`src/rtl/mem_access_unit_if.sv`:
```
// -----------------------------------------------------------------------------
// mem_access_unit_if
// Purpose : data-SRAM request/response bus between the memory access unit
//           (master) and the data SRAM (slave).
// Signals : data_sram_req/wr/wstrb/addr/wdata  master -> slave request fields
//           data_sram_addr_ok                  slave accepted the request
//           data_sram_data_ok/rdata            slave returns the response
// -----------------------------------------------------------------------------
interface mem_access_unit_if;
    logic        data_sram_req;
    logic        data_sram_wr;
    logic [3:0]  data_sram_wstrb;
    logic [31:0] data_sram_addr;
    logic [31:0] data_sram_wdata;
    logic        data_sram_addr_ok;
    logic        data_sram_data_ok;
    logic [31:0] data_sram_rdata;

    modport master (
        output data_sram_req, data_sram_wr, data_sram_wstrb,
               data_sram_addr, data_sram_wdata,
        input  data_sram_addr_ok, data_sram_data_ok, data_sram_rdata
    );

    modport slave (
        input  data_sram_req, data_sram_wr, data_sram_wstrb,
               data_sram_addr, data_sram_wdata,
        output data_sram_addr_ok, data_sram_data_ok, data_sram_rdata
    );
endinterface

```
`src/rtl/mem_access_unit.sv`:
```
// -----------------------------------------------------------------------------
// mem_access_unit
// Purpose : executes MIPS-style loads/stores (LB/LH/LW/LBU/LHU/SB/SH/SW) over
//           a split address/data handshake SRAM bus, with alignment
//           exceptions, pipeline stall and flush/drain handling.
// Ports   : clk, rst          clock, asynchronous active-high reset
//           mem_en, mem_wr    access present / store(1) vs load(0)
//           op, addr, wdata   opcode, effective address, store data
//           flush             cancel the current access
//           sram              data-SRAM bus (master side)
//           rdata             formatted load result
//           done, stall       access complete / hold the pipeline
//           adel, ades        load / store address-error pulse
//           bad_addr          faulting address during adel/ades
// -----------------------------------------------------------------------------
module mem_access_unit (
    input  logic                     clk,
    input  logic                     rst,
    input  logic                     mem_en,
    input  logic                     mem_wr,
    input  logic [5:0]               op,
    input  logic [31:0]              addr,
    input  logic [31:0]              wdata,
    input  logic                     flush,
    mem_access_unit_if.master        sram,
    output logic [31:0]              rdata,
    output logic                     done,
    output logic                     stall,
    output logic                     adel,
    output logic                     ades,
    output logic [31:0]              bad_addr
);

    typedef enum logic [2:0] {
        S_IDLE, S_REQ, S_WAIT, S_RESP, S_DRAIN
    } state_t;

    state_t      r_state;
    state_t      w_next;

    logic [5:0]  r_op;
    logic [31:0] r_addr;
    logic [31:0] r_wdata;
    logic        r_wr;
    logic [31:0] r_rdata;

    logic        w_aligned;
    logic        w_access;
    logic        w_start;
    logic        w_misalign;
    logic [7:0]  w_byte;
    logic [15:0] w_half;
    logic [31:0] w_load_fmt;

    // op[1:0] encodes access size for every supported opcode: 00 byte,
    // 01 halfword, 11 word.
    always_comb begin
        case (op[1:0])
            2'b00:   w_aligned = 1'b1;
            2'b01:   w_aligned = ~addr[0];
            default: w_aligned = (addr[1:0] == 2'b00);
        endcase
    end

    // Gated by rst so that no input-driven output can leak out during reset.
    assign w_access   = mem_en & ~flush & ~rst & (r_state == S_IDLE);
    assign w_start    = w_access & w_aligned;
    assign w_misalign = w_access & ~w_aligned;

    // ---------------- state register ----------------
    // NOTE: sequential state uses non-blocking assignments so every flop
    // samples the pre-edge values, independent of block ordering.
    always_ff @(posedge clk or posedge rst) begin
        if (rst) r_state <= S_IDLE;
        else     r_state <= w_next;
    end

    // ---------------- next-state logic ----------------
    // NOTE: w_next gets a default before the case so no path infers a latch.
    always_comb begin
        w_next = r_state;
        case (r_state)
            S_IDLE:  if (w_start) w_next = S_REQ;
            S_REQ: begin
                if (flush)          w_next = sram.data_sram_addr_ok ? S_DRAIN : S_IDLE;
                else if (sram.data_sram_addr_ok) w_next = S_WAIT;
            end
            S_WAIT: begin
                if (sram.data_sram_data_ok) w_next = flush ? S_IDLE : S_RESP;
                else if (flush)             w_next = S_DRAIN;
            end
            S_RESP:  w_next = S_IDLE;
            S_DRAIN: if (sram.data_sram_data_ok) w_next = S_IDLE;
            default: w_next = S_IDLE;
        endcase
    end

    // ---------------- outputs ----------------
    always_comb begin
        sram.data_sram_req = 1'b0;
        done               = 1'b0;
        stall              = 1'b0;
        adel               = w_misalign & ~mem_wr;
        ades               = w_misalign &  mem_wr;
        bad_addr           = w_misalign ? addr : 32'h0;
        case (r_state)
            S_IDLE: begin
                done  = w_misalign;
                stall = w_start;
            end
            S_REQ: begin
                sram.data_sram_req = 1'b1;
                stall              = 1'b1;
            end
            S_WAIT:  stall = 1'b1;
            S_RESP:  done  = 1'b1;
            S_DRAIN: stall = mem_en;
            default: ;
        endcase
    end

    // ---------------- request fields ----------------
    always_ff @(posedge clk or posedge rst) begin
        if (rst) begin
            r_op    <= 6'h0;
            r_addr  <= 32'h0;
            r_wdata <= 32'h0;
            r_wr    <= 1'b0;
        end else if (w_start) begin
            r_op    <= op;
            r_addr  <= addr;
            r_wdata <= wdata;
            r_wr    <= mem_wr;
        end
    end

    assign sram.data_sram_addr = r_addr;
    assign sram.data_sram_wr   = r_wr;

    // Store lanes: replicate the narrow data across the word; the strobe picks
    // the lane the SRAM actually writes.
    always_comb begin
        case (r_op[1:0])
            2'b00: begin
                sram.data_sram_wstrb = 4'b0001 << r_addr[1:0];
                sram.data_sram_wdata = {4{r_wdata[7:0]}};
            end
            2'b01: begin
                sram.data_sram_wstrb = r_addr[1] ? 4'b1100 : 4'b0011;
                sram.data_sram_wdata = {2{r_wdata[15:0]}};
            end
            default: begin
                sram.data_sram_wstrb = 4'b1111;
                sram.data_sram_wdata = r_wdata;
            end
        endcase
        if (!r_wr) sram.data_sram_wstrb = 4'b0000;
    end

    // ---------------- load formatting ----------------
    assign w_byte = sram.data_sram_rdata[{r_addr[1:0], 3'b000} +: 8];
    assign w_half = sram.data_sram_rdata[{r_addr[1], 4'b0000} +: 16];

    // r_op[2] marks the unsigned variants (LBU/LHU).
    always_comb begin
        case (r_op[2:0])
            3'b000:  w_load_fmt = {{24{w_byte[7]}}, w_byte};
            3'b001:  w_load_fmt = {{16{w_half[15]}}, w_half};
            3'b100:  w_load_fmt = {24'h0, w_byte};
            3'b101:  w_load_fmt = {16'h0, w_half};
            default: w_load_fmt = sram.data_sram_rdata;
        endcase
    end

    // Only a live (non-flushed) load response updates rdata; drained data and
    // store acknowledgements are discarded.
    always_ff @(posedge clk or posedge rst) begin
        if (rst)
            r_rdata <= 32'h0;
        else if (r_state == S_WAIT && sram.data_sram_data_ok && !flush && !r_wr)
            r_rdata <= w_load_fmt;
    end

    assign rdata = r_rdata;

endmodule

```
`src/flat_wrapper.sv`:
```
// flat-port wrapper written by rule: the top's interface ports become plain ports
module mem_access_unit_flat 
  (clk, rst, mem_en, mem_wr, op, addr, wdata, flush, rdata, done, stall, adel, ades, bad_addr, sram_data_sram_req, sram_data_sram_wr, sram_data_sram_wstrb, sram_data_sram_addr, sram_data_sram_wdata, sram_data_sram_addr_ok, sram_data_sram_data_ok, sram_data_sram_rdata);
  mem_access_unit_if sram_i ();
  input  logic clk;
  input  logic rst;
  input  logic mem_en;
  input  logic mem_wr;
  input  logic [5:0] op;
  input  logic [31:0] addr;
  input  logic [31:0] wdata;
  input  logic flush;
  output logic [31:0] rdata;
  output logic done;
  output logic stall;
  output logic adel;
  output logic ades;
  output logic [31:0] bad_addr;
  output wire logic [$bits(sram_i.data_sram_req)-1:0] sram_data_sram_req;
  output wire logic [$bits(sram_i.data_sram_wr)-1:0] sram_data_sram_wr;
  output wire logic [$bits(sram_i.data_sram_wstrb)-1:0] sram_data_sram_wstrb;
  output wire logic [$bits(sram_i.data_sram_addr)-1:0] sram_data_sram_addr;
  output wire logic [$bits(sram_i.data_sram_wdata)-1:0] sram_data_sram_wdata;
  input wire logic [$bits(sram_i.data_sram_addr_ok)-1:0] sram_data_sram_addr_ok;
  input wire logic [$bits(sram_i.data_sram_data_ok)-1:0] sram_data_sram_data_ok;
  input wire logic [$bits(sram_i.data_sram_rdata)-1:0] sram_data_sram_rdata;
  assign sram_data_sram_req = sram_i.data_sram_req;
  assign sram_data_sram_wr = sram_i.data_sram_wr;
  assign sram_data_sram_wstrb = sram_i.data_sram_wstrb;
  assign sram_data_sram_addr = sram_i.data_sram_addr;
  assign sram_data_sram_wdata = sram_i.data_sram_wdata;
  assign sram_i.data_sram_addr_ok = sram_data_sram_addr_ok;
  assign sram_i.data_sram_data_ok = sram_data_sram_data_ok;
  assign sram_i.data_sram_rdata = sram_data_sram_rdata;
  mem_access_unit u_core (.clk(clk), .rst(rst), .mem_en(mem_en), .mem_wr(mem_wr), .op(op), .addr(addr), .wdata(wdata), .flush(flush), .sram(sram_i), .rdata(rdata), .done(done), .stall(stall), .adel(adel), .ades(ades), .bad_addr(bad_addr));
endmodule
```
`config.mk`:
```
export PLATFORM = ihp-sg13g2
export DESIGN_NAME = mem_access_unit_flat
export DESIGN_NICKNAME = d
export VERILOG_FILES = /design/src/rtl/mem_access_unit_if.sv /design/src/rtl/mem_access_unit.sv /design/src/flat_wrapper.sv
export SDC_FILE = /design/constraint.sdc
export NUM_CORES = 1
export LEC_CHECK = 0
export BUFFER_PORTS_ARGS = -buffer_cell sg13g2_buf_2
export CAP_MARGIN = 20
export CELL_PAD_IN_SITES_DETAIL_PLACEMENT = 0
export CELL_PAD_IN_SITES_GLOBAL_PLACEMENT = 1
export CORE_MARGIN = 20
export CORE_UTILIZATION = 40
export DETAILED_ROUTE_END_ITERATION = 10
export PLACE_DENSITY = 0.9
export SLEW_MARGIN = 30
export SYNTH_ARGS = -nofsm -noshare
export SYNTH_HDL_FRONTEND = slang
export SYNTH_SLANG_ARGS = --single-unit
```
`constraint.sdc`:
```
create_clock -name clk -period 6.6 [get_ports clk]
set_input_delay 0.66 -clock clk [delete_from_list [all_inputs] [get_ports clk]]
set_output_delay 0.66 -clock clk [all_outputs]
set_load 0.01 [all_outputs]
```
==> results of run 1 <==
==> worst register-to-register path, stage by stage, from the launching register on <==
cell and delay (ps):
dfrbpq_1 250, nor2_2 130, nand4_1 210, nand2b_1 260
buf_1 220, buf_1 200, buf_1 220, mux2_1 180
==> area by class of cell <==
type,instances,area [sq um],area share
Timing Repair Buffer,303,2640,0.212
Inverter,14,76.2,0.00613
Multi-Input combinational cell,333,3880,0.312
Sequential cell,103,5050,0.406
Clock buffer,17,749,0.0602
Clock inverter,9,49.0,0.00394
==> cell usage after synthesis <==
cell type / count / share of area
a21o_1: 3 / 0.0039
a21oi_1: 13 / 0.012
a21oi_2: 1 / 0.0015
a221oi_1: 2 / 0.0030
a22oi_1: 17 / 0.019
and2_1: 34 / 0.032
and4_1: 1 / 0.0015
buf_1: 26 / 0.019
buf_16: 9 / 0.042
buf_2: 12 / 0.011
buf_4: 1 / 0.0015
buf_8: 1 / 0.0024
dfrbpq_1: 103 / 0.52
inv_1: 14 / 0.0078
mux2_1: 86 / 0.16
mux4_1: 2 / 0.0078
nand2_1: 49 / 0.037
nand2b_1: 11 / 0.010
nand3_1: 33 / 0.031
nand3b_1: 7 / 0.0091
nand4_1: 10 / 0.011
nor2_1: 7 / 0.0052
nor2_2: 3 / 0.0034
nor2b_1: 13 / 0.012
nor2b_2: 1 / 0.0013
nor3_1: 4 / 0.0037
o21ai_1: 33 / 0.031
or2_1: 2 / 0.0019
or3_1: 1 / 0.0013
==> routing by layer <==
metal   track usage  vias to the layer above  part of all wire
Metal1            -                     2356                 -
Metal3        0.149                      104              0.50
Metal5            0                        -                 0
Metal4     0.000803                        0             0.026
Metal2        0.196                     2051              0.48
==> registers in the layout, indices dropped and copies added (netlist names) <==
register,flops
u_core.r_op,3
u_core.sram.data_sram_addr,32
u_core.sram.data_sram_wr,1
u_core.rdata,32
u_core.r_state,3
u_core.r_wdata,32
==> power by group <==
group	switching (mW)	total (mW)	internal [mW]
Clock	0.184	0.551	0.367
Sequential	0.121	1.34	1.22
Combinational	0.437	0.886	0.450
==> final timing paths <==
| path | startpoint | end | slack, ps | cells past startpoint |
|---|---|---|---|---|
| max | rst | bad_addr[18] | 3860 | 10 |
| min | u_core.rdata[0] | u_core.rdata[0] | 280 | 2 |
| max reg2reg | u_core.r_state[1] | u_core.r_wdata[9] | 4820 | 7 |
| min reg2reg | u_core.rdata[0] | u_core.rdata[0] | 280 | 2 |
| max in group asynchronous | rst | u_core.rdata[29] | 4770 | 7 |
| min in group asynchronous | rst | u_core.r_wdata[13] | 890 | 3 |
==> metrics by stage <==
step	hold WS [ps]	utilization	instance area [sq um]	worst slack (ps)	power [mW]
detailed placement	276	0.495	11600	3850	2.25
finish	285	0.529	12400	3860	2.78
global route	299	0.529	12400	3690	2.92
floorplan	287	-	9740	2910	1.85
global placement	271	0.495	11600	3930	2.22
CTS	284	0.529	12400	3850	2.80
==> logic make-up (layout without fill, tap and decap cells) <==
kind of cell	Yosys count	count (layout)	synth area share
buffers and inverters	63	343	0.0842
flip-flops	103	103	0.518
AND/OR/NAND/NOR	176	176	0.160
multiplexers	88	88	0.168
AO/OA/AOI/OAI	69	69	0.0701
==> results_dict.tcl, run 1 <==
set metrics [dict create \
    vias 4511 \
    leakagePower_nw 785 \
    core.rowCount 40 \
    crit_top_cell "buf_1" \
    synth_seq_area_share 0.518 \
    gp_congestion 0.640 \
    slew_headroom 0.849 \
    drt-initial-drc-count 299 \
    grt_max_degree 17 \
    hpwl_mm 20.9 \
    start_kind "primary input" \
    path_buf_inv 7 \
    drv_slew 0 \
    crit_chain "buf_2 -> inv_1 -> nand4_1 -> nor2_1 -> buf_1 -> buf_1 -> buf_1 -> buf_1 -> and2_1 -> buf_2" \
    core-area_sq_um 23500 \
    path_max_fanout 8 \
    final_cells 779 \
    postCtsSetupBuffers 0 \
    grt_pass1_wl_mm 36.7 \
    slowest_delay_ps 210 \
    routedLengthmetal2_mm 11.8 \
    nets 881 \
    routed-wl-metal3_mm 12.3 \
    synth_cells 499 \
    drv_cap 0 \
    violations "fanout limit" \
    path_class "primary input to output port" \
    synth_area_sq_um 9740 \
    power_density_nw_per_um2 223 \
    metal4WireLength_microns 640 \
    synth.net_count 608 \
    arrival_ps 2080 \
    cts_root_buffer "buf_8" \
    drv_fanout 1 \
    mostFrequentLayoutCells "buf_2, dfrbpq_1, mux2_1" \
    die_y_microns 196 \
    syn_to_final_growth_pct 27.7 \
    skew_ps 4.48 \
    rsz0062_at_grt "false" \
    synth_cell_types 29 \
    peakVddDrop_mv 1.70 \
    finalCriticalPeriod_ps 2740 \
    drive_gt1_frac 0.340 \
    worst_slew_pin_slew_ps 378 \
    fmax_ghz 0.365 \
    cts_htree_levels 4 \
    post_drt_wl_per_cell_microns 31.8 \
    drc 0 \
    wl_mm 24.8 \
    drtAntennaViolNets 0 \
    tap_cells 0 \
    cts_made_buffers 17 \
    routed_via_density 5.79 \
    cts_buffer_depth 2 \
    dp_cells 753 \
    ios 247 \
    final_common_cell "buf_2" \
    dieArea_sq_um 38400 \
    tns_ps 0 \
    antenna_found_initial 0 \
    start_util 0.414 \
    status "finished, violations left" \
    cts_resized 0 \
    crit_family "buffers and inverters" \
    port_buffers 243 \
    slowest_stage "nand4_1" \
    cts.reportedPaths.clkPinSlew_ps 30 \
    syn_area_per_cell_sq_um 19.5 \
    holdBufCountCts 0 \
    hp-class "flop to flop" \
    crit_required_ps 5940 \
    grt_overflow 0 \
    grt_util_all_layers 0.0852 \
    hold_viol 0 \
    fillerInstances 1313 \
    finalSetupViolCount 0 \
    antennaDiodeCount 0 \
    drt_pass1_iterations 4 \
    cts.sinks 103 \
    die_w_microns 196 \
    end_kind "output port" \
    cts_tree "done" \
    ys_ff_latch 103 \
    yosysWarnings 1 \
    insertion_delay_ps 290 \
    finalCritPeriodShare 0.415 \
    first_global_vias 4868 \
]
Note: power is estimated with default switching activity, not from simulation.
==> run 2, diff against run 1 <==
Settings changed: CORE_UTILIZATION 40 to 39, PLACE_DENSITY 0.9 to 0.88.
Clock period 6.6 ns to 2.7 ns, I/O delays scaled along.
==> results_dict.tcl, run 2 (synthesis gave the netlist of run 1 again) <==
set metrics [dict create \
    status "finished, violations left" \
    violations "fanout limit" \
    start_util 0.399 \
    fmax_ghz 0.499 \
    grt_pass1_wl_mm 37.2 \
    drv_slew 0 \
    place_area_sq_um 11700 \
    cts_tree "done" \
    leakagePower_nw 838 \
    grt_max_degree 17 \
    drtAntennaViolNets 0 \
    metal4WireLength_microns 541 \
    die_y_microns 198 \
    endpoint "bad_addr[16]" \
    cts_buffer_depth 2 \
    cts_root_buffer "buf_8" \
    tns_ps 0 \
    final_common_cell "buf_2" \
    ios 247 \
    antennaDiodeCount 0 \
    post_drt_wl_per_cell_microns 32.4 \
    die_w_microns 198 \
    tap_cells 0 \
    wl_mm 25.3 \
    crit_required_ps 2430 \
    cts_resized 0 \
    post-route-util 0.511 \
    drt_pass1_iterations 4 \
    hp-class "primary input to flop" \
    worst-r2r-setup-slack_ps 1100 \
    reg2regPathDepth 7 \
    finalCritPeriodShare 0.743 \
    holdBufCountCts 0 \
    drv_fanout 1 \
    cts_htree_levels 4 \
    arrival_ps 1740 \
    first_global_vias 4930 \
    cts.sinks 103 \
    port_buffers 243 \
    finalSetupViolCount 0 \
    peakVddDrop_mv 18.0 \
    cts_made_buffers 17 \
    power_density_nw_per_um2 545 \
    drv_cap 0 \
    postCtsSetupBuffers 0 \
    fillerInstances 1375 \
    reg2reg_to "u_core.rdata[17]" \
    drt-initial-drc-count 267 \
    routed-wl-metal3_mm 12.7 \
    slew_headroom 0.832 \
    start_kind "flop" \
    cts.reportedPaths.clkPinSlew_ps 30 \
    path_max_fanout 8 \
    grt_overflow 0 \
    vias 4524 \
    core-area_sq_um 24400 \
    finalInstanceArea_sq_um 12500 \
    cp-startpoint "u_core.r_state[1]" \
    finalCriticalPeriod_ps 2010 \
    skew_ps 3.04 \
    mostFrequentLayoutCells "buf_2, dfrbpq_1, mux2_1" \
    hpwl_mm 21.4 \
    syn_to_final_growth_pct 27.9 \
    worst_slew_pin_slew_ps 421 \
    hold_viol 0 \
    end_kind "output port" \
    timing.rr.start "u_core.r_state[1]" \
    drc 0 \
    routedLengthmetal2_mm 12.1 \
    insertion_delay_ps 290 \
    path_class "flop to output port" \
    core.rowCount 41 \
    routed_via_density 5.79 \
    grt_util_all_layers 0.0850 \
    drive_gt1_frac 0.340 \
    antenna_found_initial 0 \
    gp_congestion 0.648 \
    dieArea_sq_um 39200 \
    rsz0062_at_grt "false" \
    nets 884 \
]
## run 2: worst min-delay path by stage
stage	end	cells past startpoint	start	slack, ps
after global routing	u_core.r_state[1]	2	flush	120
after global placement	u_core.rdata[5]	2	u_core.rdata[5]	270
after floorplan	u_core.rdata[0]	2	u_core.rdata[0]	290
after detailed placement	u_core.rdata[5]	2	u_core.rdata[5]	280
after CTS	u_core.r_state[1]	2	flush	120
final	u_core.r_state[1]	2	flush	150
## run 2: stage by stage
stage	instances	hold WS [ps]	total power [mW]	setup WS, ps
floorplan	499	287	4.51	651
global placement	756	272	5.45	987
detailed placement	756	282	5.50	935
CTS	782	125	6.86	686
global route	782	124	7.14	493
finish	782	148	6.80	694
## run 2: area by class of cell
| type | instances | area (sq um) | share of cell area |
|---|---|---|---|
| inverter | 14 | 78.0 | 0.00626 |
| timing repair buffer | 306 | 2660 | 0.214 |
| clock buffer | 17 | 749 | 0.0601 |
| multi-input combinational | 333 | 3880 | 0.311 |
| clock inverter | 9 | 49.0 | 0.00393 |
| sequential | 103 | 5050 | 0.405 |
## run 2: report_power, final
part / switching (mW) / total [mW] / internal (mW)
Sequential: 0.298 / 3.28 / 2.98
Combinational: 1.06 / 2.17 / 1.10
Clock: 0.452 / 1.35 / 0.896
## run 2: worst max-delay path: stages (launching register included)
cell and delay [ps]:
dfrbpq_1 240, nor2_2 120, nand4_1 200, nor2_1 270, buf_1 210, buf_1 180
and2_1 130, buf_2 90
## run 2: layer usage
layer,up-vias,track usage,part of all wire
Metal1,2358,-,-
Metal2,2074,0.195,0.48
Metal3,92,0.150,0.50
Metal4,0,0,0.021
Metal5,-,0,0
==> run 3, diff against run 2 <==
Settings changed: ABC_AREA set to 1, CORE_UTILIZATION 39 to 34, PLACE_DENSITY 0.88 to 0.84.
Clock period 2.7 ns to 1.7 ns, I/O delays scaled along.
==> results_dict.tcl, run 3 <==
set metrics [dict create \
    ys_ff_latch 103 \
    die_w_microns 211 \
    fillerInstances 1729 \
    ys_top_cells_by_area "dfrbpq_1, o21ai_1, nand2_1" \
    path_max_fanout 8 \
    nets 1048 \
    reg2reg_to "u_core.rdata[4]" \
    cts_root_buffer "buf_8" \
    slew_headroom 0.846 \
    die_y_microns 211 \
    hold_ws_ps 40.5 \
    wl_mm 26.3 \
    dieArea_sq_um 44300 \
    ios 247 \
    violations "fanout limit" \
    tap_cells 0 \
    multiInputGateArea_sq_um 3870 \
    seqCellArea_sq_um 5050 \
    dp_cells 920 \
    end_kind "output port" \
    drtAntennaViolNets 0 \
    path_class "flop to output port" \
    cts.reportedPaths.clkPinSlew_ps 30 \
    crit_chain "buf_1 -> buf_1 -> mux2_1 -> buf_2" \
    drv_cap 0 \
    yosys-top-cells-count "dfrbpq_1, nand2_1, inv_1" \
    grt_pass1_wl_mm 38.7 \
    reg2regPathDepth 10 \
    synth_area_sq_um 9890 \
    insertion_delay_ps 310 \
    antennaDiodeCount 0 \
    drive_gt1_frac 0.320 \
    worst-r2r-setup-slack_ps 300 \
    cts_htree_levels 4 \
    drt-initial-drc-count 160 \
    cts_buffer_depth 2 \
    finalSetupViolCount 0 \
    tns_ps 0 \
    drv_fanout 1 \
    finalInstanceArea_sq_um 13000 \
    syn_area_per_cell_sq_um 15.2 \
    synthFlopType "dfrbpq_1" \
    yosysMostFrequentCell "dfrbpq_1" \
    crit_family "buffers and inverters" \
    syn_to_final_growth_pct 31.7 \
    drt_pass1_iterations 4 \
    synth_top_area_cell "dfrbpq_1" \
    antenna_found_initial 0 \
    routed_via_density 5.25 \
    grt_max_degree 17 \
    postCtsSetupBuffers 0 \
    cts.sinks 103 \
    grt_util_all_layers 0.0790 \
    hp-class "primary input to flop" \
    leakagePower_nw 1040 \
    arrival_ps 1410 \
    synth_cell_types 28 \
    synth_seq_area_share 0.510 \
    hp-start "wdata[19]" \
    drc 0 \
    power_density_nw_per_um2 827 \
    core-area_sq_um 28300 \
    crit_top_cell "buf_1" \
    finalCriticalPeriod_ps 1580 \
    holdPathEnd "u_core.r_wdata[19]" \
    synth.net_count 761 \
    drv_slew 0 \
    cts_made_buffers 17 \
    grt_overflow 0 \
    yosysWarnings 1 \
    start_util 0.350 \
    post_drt_wl_per_cell_microns 27.8 \
    crit_required_ps 1530 \
    status "finished, violations left" \
    place_area_sq_um 12200 \
    min_path_cells 3 \
    cts_tree "done" \
    port_buffers 243 \
    skew_ps 12.5 \
    rsz0062_at_grt "false" \
    slowest_delay_ps 340 \
    mostFrequentLayoutCells "buf_2, dfrbpq_1, nand2_1" \
    slowest_stage "dfrbpq_1" \
    holdBufCountCts 0 \
    synth.top_cell.area_share 0.510 \
    path_buf_inv 3 \
    first_global_vias 5443 \
    start_kind "flop" \
    fmax_ghz 0.632 \
    fin_total_pwr_mw 10.8 \
    hpwl_mm 22.1 \
    finalCritPeriodShare 0.930 \
    hold_viol 0 \
    final_cells 946 \
    timing.rr.start "u_core.r_state[1]" \
    final_common_cell "buf_2" \
    synth_cells 652 \
    gp_congestion 0.623 \
    peakVddDrop_mv 10.6 \
    worst_slew_pin_slew_ps 385 \
    core.rowCount 44 \
    vias 4962 \
]
run 3: cell types whose count changed after synthesis, moves of 8 or more:
cell / delta
mux2_1: -61
nor3_1: +10
nand2_1: +45
buf_16: -8
nand2b_1: +16
nor2b_2: +9
nand4_1: -9
a21oi_1: +23
nor2_1: +59
o21ai_1: +47
inv_1: +69
nand3_1: -16
nor3_2: +12
and2_1: -27
run 3: per-stage QoR:
| step | worst slack (ps) | util |
|---|---|---|
| after floorplan | 293 | - |
| after detailed placement | 313 | 0.432 |
| final | 118 | 0.461 |
| after global placement | 324 | 0.432 |
| after global routing | 28.4 | 0.461 |
| after CTS | 66.1 | 0.461 |
run 3: what timing repair did:
item | 4_1_cts | 5_1_grt
gates resized for setup | 0 | 2
endpoints found under the hold margin | 0 | 0
endpoints found under the setup margin | 0 | 9
run 3: worst reg2reg max path: stages (launching register included):
cell and delay [ps]:
dfrbpq_1 190, inv_1 90, nor3_2 120, nand2_1 120, nor2_1 230, inv_4 80, buf_1 110, buf_1 130
a21oi_1 110, o21ai_1 70, nand2_1 40
run 3: layer usage:
metal	global-route usage	wire length [microns]	share of wire	up-vias
Metal1	-	-	-	2742
Metal2	0.176	12800	0.49	2180
Metal3	0.143	13300	0.51	40
Metal5	0	0	0	-
Metal4	0	201	0.0076	0
run 3: worst max path at each step:
stage	from	endpoint	slack, ps	depth (start not counted)
2_1_floorplan	rst	stall	290	8
3_3_place_gp	u_core.r_state[1]	u_core.rdata[4]	320	10
3_5_place_dp	u_core.r_state[1]	u_core.rdata[4]	310	10
4_1_cts	u_core.r_op[1]	sram_data_sram_wdata[9]	70	6
5_1_grt	u_core.r_op[1]	sram_data_sram_wdata[23]	30	4
6_report	u_core.r_op[1]	sram_data_sram_wdata[18]	120	4
run 3: report_power, final:
part | internal, mW | switching, mW
sequential | 4.76 | 0.442
clock | 1.43 | 0.728
combinational | 1.57 | 1.86
run 3: final cells by class:
type,count,area share
clock buffers,17,0.0575
clock inverters,9,0.00376
inverters,87,0.0397
multi-input cells,415,0.297
flip-flops and latches,103,0.387
repair buffers,315,0.214
run 3: logic make-up after synthesis:
| family | count (synthesis) | share of synthesized area |
|---|---|---|
| AO/OA/AOI/OAI | 131 | 0.123 |
| buffers and inverters | 134 | 0.0987 |
| flip-flops | 103 | 0.510 |
| multiplexers | 25 | 0.0459 |
| AND/OR/NAND/NOR | 259 | 0.222 |
